<file path="config.mk">
export PLATFORM = asap7
export DESIGN_NAME = down_counter
export DESIGN_NICKNAME = d
export VERILOG_FILES = /design/src/rtl/down_counter.sv
export SDC_FILE = /design/constraint.sdc
export NUM_CORES = 1
export LEC_CHECK = 0
export BUFFER_PORTS_ARGS = -buffer_cell BUFx4_ASAP7_75t_R
export CAP_MARGIN = 40
export CORE_AREA = 3 3 7.1 7.3
export CORNER = BC
export DETAILED_ROUTE_END_ITERATION = 10
export DIE_AREA = 0 0 10.1 10.3
export PLACE_DENSITY = 0.38
export SYNTH_ARGS = -nofsm -noshare
export SYNTH_HDL_FRONTEND = slang
export SYNTH_SLANG_ARGS = --single-unit
</file>
<file path="constraint.sdc">
# times in ps, capacitances in fF
create_clock -name clk -period 115 [get_ports clk]
set_input_delay 28.75 -clock clk [delete_from_list [all_inputs] [get_ports clk]]
set_output_delay 28.75 -clock clk [all_outputs]
set_load 10 [all_outputs]
</file>
<file path="src/rtl/down_counter.sv">
// Free-running down counter with combinational terminal count and a registered wrap pulse.
// q steps once per clk edge with no stall or backpressure; DOWN_COUNTER_SATURATE_EN holds q at zero instead of wrapping.
module down_counter #(
  parameter int unsigned      WIDTH     = 4,
  parameter logic [WIDTH-1:0] RESET_VAL = {WIDTH{1'b1}}
) (
  input  logic             clk,
  input  logic             reset,
  output logic [WIDTH-1:0] q,
  output logic             tc,
  output logic             wrap
);

  logic [WIDTH-1:0] cnt_q, cnt_d;
  logic             wrap_q, wrap_d;
  logic             at_zero;

  assign at_zero = (cnt_q == '0);

  always_comb begin
    cnt_d  = cnt_q - WIDTH'(1);
    wrap_d = at_zero;
`ifdef DOWN_COUNTER_SATURATE_EN
    // Zero is sticky until the next reset, so there is never a rollover to flag.
    wrap_d = 1'b0;
    if (at_zero) begin
      cnt_d = cnt_q;
    end
`endif
  end

  always_ff @(posedge clk or posedge reset) begin
    if (reset) begin
      cnt_q  <= RESET_VAL;
      wrap_q <= 1'b0;
    end else begin
      cnt_q  <= cnt_d;
      wrap_q <= wrap_d;
    end
  end

  assign q    = cnt_q;
  assign tc   = at_zero;
  assign wrap = wrap_q;

endmodule

</file>
* Word level (Yosys, flattened, before mapping) *
Cells that the tools add are included.

storage, ports and cells
  bits of input ports = 2
  flip-flop bits (word level) = 5
  logic and storage cells = 4

cells by class
  add/sub/neg operators = 1
  reductions and logical operators = 1

operators with widths
  cell                                              number
  logical NOT 4 bit                                 1
  subtractor 4 x 1 -> 4 bit, second input constant  1

* Longest topological paths before layout *
Gate-level depths: netlist of the first run.

  depth after elaboration = 1
  mapped depth = 2
  depth with buffers taken out = 2

* Worst setup path after synthesis of the first run *
Ideal clock, no wire load.

  path type = reg-to-output
  start = register cnt_q[0], in the netlist q[0]
  end = output port tc
  buffers on the path = 0
  required time = 86.2 ps
  slack = -16.8 ps
  cell stages (with the launch flop) = 3
  arrival time = 103.0 ps
  path through = DFFASRHQNx1 AND3x2 AND2x2

between the ends
  word-level cells in the longest chain between the ends = 1

RTL lines
  element                 line  source
  from (decl)             14    logic [WIDTH-1:0] cnt_q, cnt_d;
  from (signal assigned)  37    cnt_q <= cnt_d;
  logical NOT 4 bit       18    assign at_zero = (cnt_q == '0);
  to (decl)               10    output logic tc,

No other way between the ends.

* Worst setup path in the final report of the first run *
  start = register cnt_q[2], in the netlist q[2]
  end = output port tc

Same word-level chain as after synthesis.

==> run metrics, run 1 <==
Reg area 1.90 µm²; detailed placement HPWL 56.4 µm; # DRC 0; ranking of synthesized cells by area DFFASRHQNx1 (63%), XNOR2x1 (12%), INVx1 (8.8%), AND2x2 (5.9%), XNOR2x2 (5.4%); # Max-Cap Violations 0; Die Span X 10.1 µm; critical path class reg -> out; Post-Syn Instances 18; global-route wire length before repair 120 µm; final core utilization 0.388; sequential area share after synthesis 0.634; minimum clock period 154 ps; num ports 8; largest net degree at the start of global routing 6; multi-input logic area 0.904 µm²; highest net fanout along the worst path 2; M4 WL between 15 and 20 µm; fin worst setup slack -38.8 ps; Num CTS Buffers 3; Tightest Pin Transition 39.0 ps; Vias/cell 2.99; M2 WL roughly 23 µm; top cell type by total area after synthesis DFFASRHQNx1; Filler cells approximately 100; syn avg cell area 0.166 µm²; RePlAce Congestion 0.451; Crit Reg-Reg Endpoint q[2]; Max IR drop VDD 3830 µV; Data arrival, critical path around 130 ps; simple-gate portion of the synthesized area 0.0927; Clock Path Buffers 2; Area Overhead vs Synth 113%; CTS sink cnt 5; worst r2r src q[0]; Fin Hold WS 13.0 ps; hold_buf cts 0; max-slew violations 0; via count 212; Setup WS pre-CTS -18.6 ps; largest family of logic cells by synthesized area XOR/XNOR gates; share of cells above drive strength 1 0.634; YS warnings 1; Synth cell types 7; Initial Util 0.182; status finished with violations; Max Fclk 6500 MHz; Post-DRT Antenna Nets 0; XOR/XNOR Fraction of Synth Area 0.171; Reg clk slew, reported paths 9 ps; Die ar. 104 µm²; compound-gate portion of the synthesized area 0; CTS HTree Levels 1; failing checks negative setup slack; I/O Buffers 7; die height 10.3 µm; Nets 44; later-pin clock latency in the skew report around 26 ps; First DRT Iteration DRCs 2; clock root buffer BUFx2; number of global-route vias before repair 235; worst hold path type in -> async; TritonCTS clock tree built; grt ovf 0; Final Hold Fails 0; core footprint between 15 and 20 µm²; final WL 70 µm; CP endpoint kind output pin; post-synth top area share 0.634; critical path launch point type flip-flop; CP required 86 ps; adder-cell share of the synthesized area 0; slew margin rel. 0.878; Diodes inserted 0; synthesized flop and latch total 5; Leakage Power 5.20 nW; FP Rows 15; GRT Total Usage 0.0103; M3 WL post-DR 27 µm; Final setup viols 6; drt wl/cell between 0.9 and 1 µm; Mapped Area 2.99 µm²; First-pass DRT Iterations 4; RSZ-0062 raised after global routing true; Power Density 21100 nW/µm²; FF-to-FF path depth 4; Worst R2R Setup Slack about 0.44 ps; clk_skew about 0.7 ps; final worst-path cycle share 1.34
-- cells in the final DEF, fill, tap and decap left out --
cell type / n
INVx1: 3
DFFASRHQNx1: 5
BUFx3: 6
BUFx4f: 1
INVx2: 3
AND3x2: 1
XNOR2x2: 1
BUFx12f: 1
XNOR2x1: 2
AND2x4: 2
BUFx6f: 6
BUFx4: 1
TIEHIx1: 5
BUFx2: 4
-- Yosys cell counts --
cell / n
TIEHIx1: 1
DFFASRHQNx1: 5
AND2x2: 2
INVx1: 6
XNOR2x1: 2
AND3x2: 1
XNOR2x2: 1
-- cells by family after synthesis --
group / Yosys count
XOR/XNOR: 3
buffers and inverters: 6
other: 1
flip-flops: 5
AND/OR/NAND/NOR: 3
-- worst max path at each step --
stage	start	to	cells past startpoint
5_1_grt	q[2]	tc	3
3_5_place_dp	q[2]	tc	3
3_3_place_gp	q[2]	tc	3
4_1_cts	q[2]	tc	3
6_report	q[2]	tc	3
2_1_floorplan	q[0]	tc	2
-- registers in the layout, summed over array words and instances (netlist names) --
| register | flops |
|---|---|
| wrap | 1 |
| q | 4 |
-- critical path, cell delays in order (launching register included) --
cell         delay, ps
DFFASRHQNx1         43
AND3x2              24
AND2x4              16
BUFx12f             14
-- stage by stage --
| step | area [µm²] | std cells | total power (W) | TNS [ps] |
|---|---|---|---|---|
| 3_3_place_gp | 5.16 | 63 | 0.0000626 | -27.3 |
| 5_1_grt | 6.37 | 71 | 0.000138 | -153 |
| 3_5_place_dp | 5.16 | 63 | 0.0000627 | -28.8 |
| 4_1_cts | 6.34 | 71 | 0.000136 | -135 |
| 6_report | 6.37 | 71 | 0.000134 | -130 |
| 2_1_floorplan | 3.22 | 22 | 0.0000612 | -10.3 |
-- area by class of cell --
cell class / count / area share
flip-flops and latches: 5 / 0.297
repair buffers: 15 / 0.295
multi-input cells: 6 / 0.142
well taps: 30 / 0.137
inverters: 6 / 0.0481
clock buffers: 4 / 0.0458
tie cells: 5 / 0.0343
-- power breakdown --
group / internal, W / leakage [nW] / switching (W) / total, W
sequential: 0.0000576 / 0.675 / 0 / 0.0000576
clock: 0.0000455 / 0.174 / 0.0000273 / 0.0000728
combinational: 0.00000115 / 4.35 / 0.00000296 / 0.00000412
total: 0.000104 / 5.20 / 0.0000302 / 0.000134
-- metal layers --
layer	vias to the layer above	GRT usage	part of all wire
M6	0	0	0
M4	4	0.0204	0.24
M3	16	0.0145	0.39
M7	-	0	0
M5	0	0.00456	0.014
M2	107	0.0141	0.33
M1	85	-	-
-- repair_timing --
item,4_1_cts,5_1_grt
setup buffers,4,4
gates resized for setup,19,2
setup endpoints to repair,6,7
pin swaps,1,0
(Power assumes the default switching activity.)
==> inputs of run 2 (changes only) <==
Settings changed: PLACE_DENSITY 0.38 to 0.37.
Clock period 115 ps to 185 ps, I/O delays scaled along.
==> run 2 against run 1 <==
The flow now finishes without violations; critical path depth unchanged; setup slack better by 46 ps; routed wire length down 10%; clock-buffer cell count unchanged; total power down 38%; flip-flop and latch count unchanged; utilization down 6.4 points; critical endpoint unchanged.
==> run metrics, run 2 (synthesized netlist as in run 1, its figures left out) <==
CP required 139 ps; # Max-Cap Violations 0; Power Density 15700 nW/µm²; share of cells above drive strength 1 0.500; GRT Total Usage 0.00876; First-pass DRT Iterations 1; commonest non-fill, non-tap cells in the layout INVx1 (6), BUFx4 (6), DFFASRHQNx1 (5), TIEHIx1 (5), BUFx2 (4); die height approximately 10 µm; later-pin clock latency in the skew report 26 ps; critical path launch point type flip-flop; M2 WL 19 µm; number of global-route vias before repair roughly 190; Diodes inserted 0; num ports 8; Initial Util 0.182; # DRC 0; Fin Setup TNS 0 ps; Final Hold Fails 0; worst hold path type in -> async; detailed placement HPWL a little over 50 µm; final core utilization 0.324; largest net degree at the start of global routing 6; Tightest Pin Transition 40.1 ps; Num CTS Buffers 3; Reg clk slew, reported paths around 9.5 ps; I/O Buffers 7; TritonCTS clock tree built; Die ar. 104 µm²; final WL 63 µm; Area Overhead vs Synth 78.0%; FP Rows 15; M4 WL 18 µm; drt wl/cell 0.955 µm; M3 WL post-DR 23 µm; status completed; clk_skew ~0.37 ps; Nets 39; slew margin rel. 0.875; RePlAce Congestion 0.436; highest net fanout along the worst path 2; CP endpoint kind output pin; Post-DRT Antenna Nets 0; Max Fclk ~5600 MHz; RSZ-0062 raised after global routing false; First DRT Iteration DRCs 0; CTS HTree Levels 1; Clock Path Buffers 2; core footprint 16.4 µm²; minimum clock period 178 ps; via count approximately 190; Final setup viols 0; final worst-path cycle share 0.960; global-route wire length before repair 99 µm; Data arrival, critical path 131 ps; clock root buffer BUFx2; Die Span X 10.1 µm; Leakage Power 3.39 nW; grt ovf 0; Largest register FFs 4; CTS sink cnt 5; Vias/cell about 2.8; max-slew violations 0; Max IR drop VDD 3180 µV; critical path class reg -> out
## run 2: cell types whose count changed in the layout (fill, tap and decap cells not counted), sizes merged
| cell | previous run | this run |
|---|---|---|
| BUF | 19 | 14 |
## run 2: report_power, final
group          internal [W]  switching, W  leakage (nW)
clock network     0.0000283     0.0000170         0.174
registers         0.0000358             0         0.675
logic           0.000000717    0.00000185          2.54
## run 2: final timing paths
path,from,to,slack (ps),depth (start not counted)
min in group clk,q[3],q[3],42,1
max in group asynchronous,reset,q[1],128,2
setup / recovery,q[2],tc,7,3
setup reg to reg,q[0],q[2],82,3
hold / removal,reset,wrap,31,2
hold reg to reg,q[3],q[3],42,1
## run 2: layout make-up
class                   count  area (µm²)
clock buffers               4       0.292
fillers                    93        11.1
inverters                   6       0.262
multi-input cells           6       0.787
flip-flops and latches      5        1.90
well taps                  30       0.875
tie cells                   5       0.219
repair buffers             10       0.991
## run 2: metrics by stage
stage / instances / hold WS (ps) / worst slack [ps] / total power (W) / area [µm²]
2_1_floorplan: 22 / 38.5 / 35.7 / 0.0000380 / 3.16
3_3_place_gp: 60 / 41.3 / 20.2 / 0.0000389 / 4.84
3_5_place_dp: 60 / 42.0 / 20.1 / 0.0000389 / 4.84
4_1_cts: 66 / 30.7 / 6.23 / 0.0000840 / 5.32
5_1_grt: 66 / 31.7 / 3.33 / 0.0000859 / 5.32
6_report: 66 / 30.9 / 7.36 / 0.0000837 / 5.32
## run 2: worst max-delay path: stages, from the launching register on
cell and delay [ps]:
DFFASRHQNx1 42, AND3x2 25, AND2x2 18, BUFx4f 18
## run 2: per-layer routing
layer | vias up | track usage | share of wire
M5 | 0 | 0.00114 | 0.016
M7 | - | 0 | 0
M2 | 97 | 0.0138 | 0.30
M6 | 0 | 0 | 0
M1 | 74 | - | -
M4 | 2 | 0.0193 | 0.29
M3 | 12 | 0.0113 | 0.37
## run 2: repair_timing
action | in CTS | in global routing
hold endpoints to repair | 0 | 0
setup buffers | 2 | 0
setup endpoints to repair | 1 | 0
resized for setup | 1 | 0
hold buffers | 0 | 0
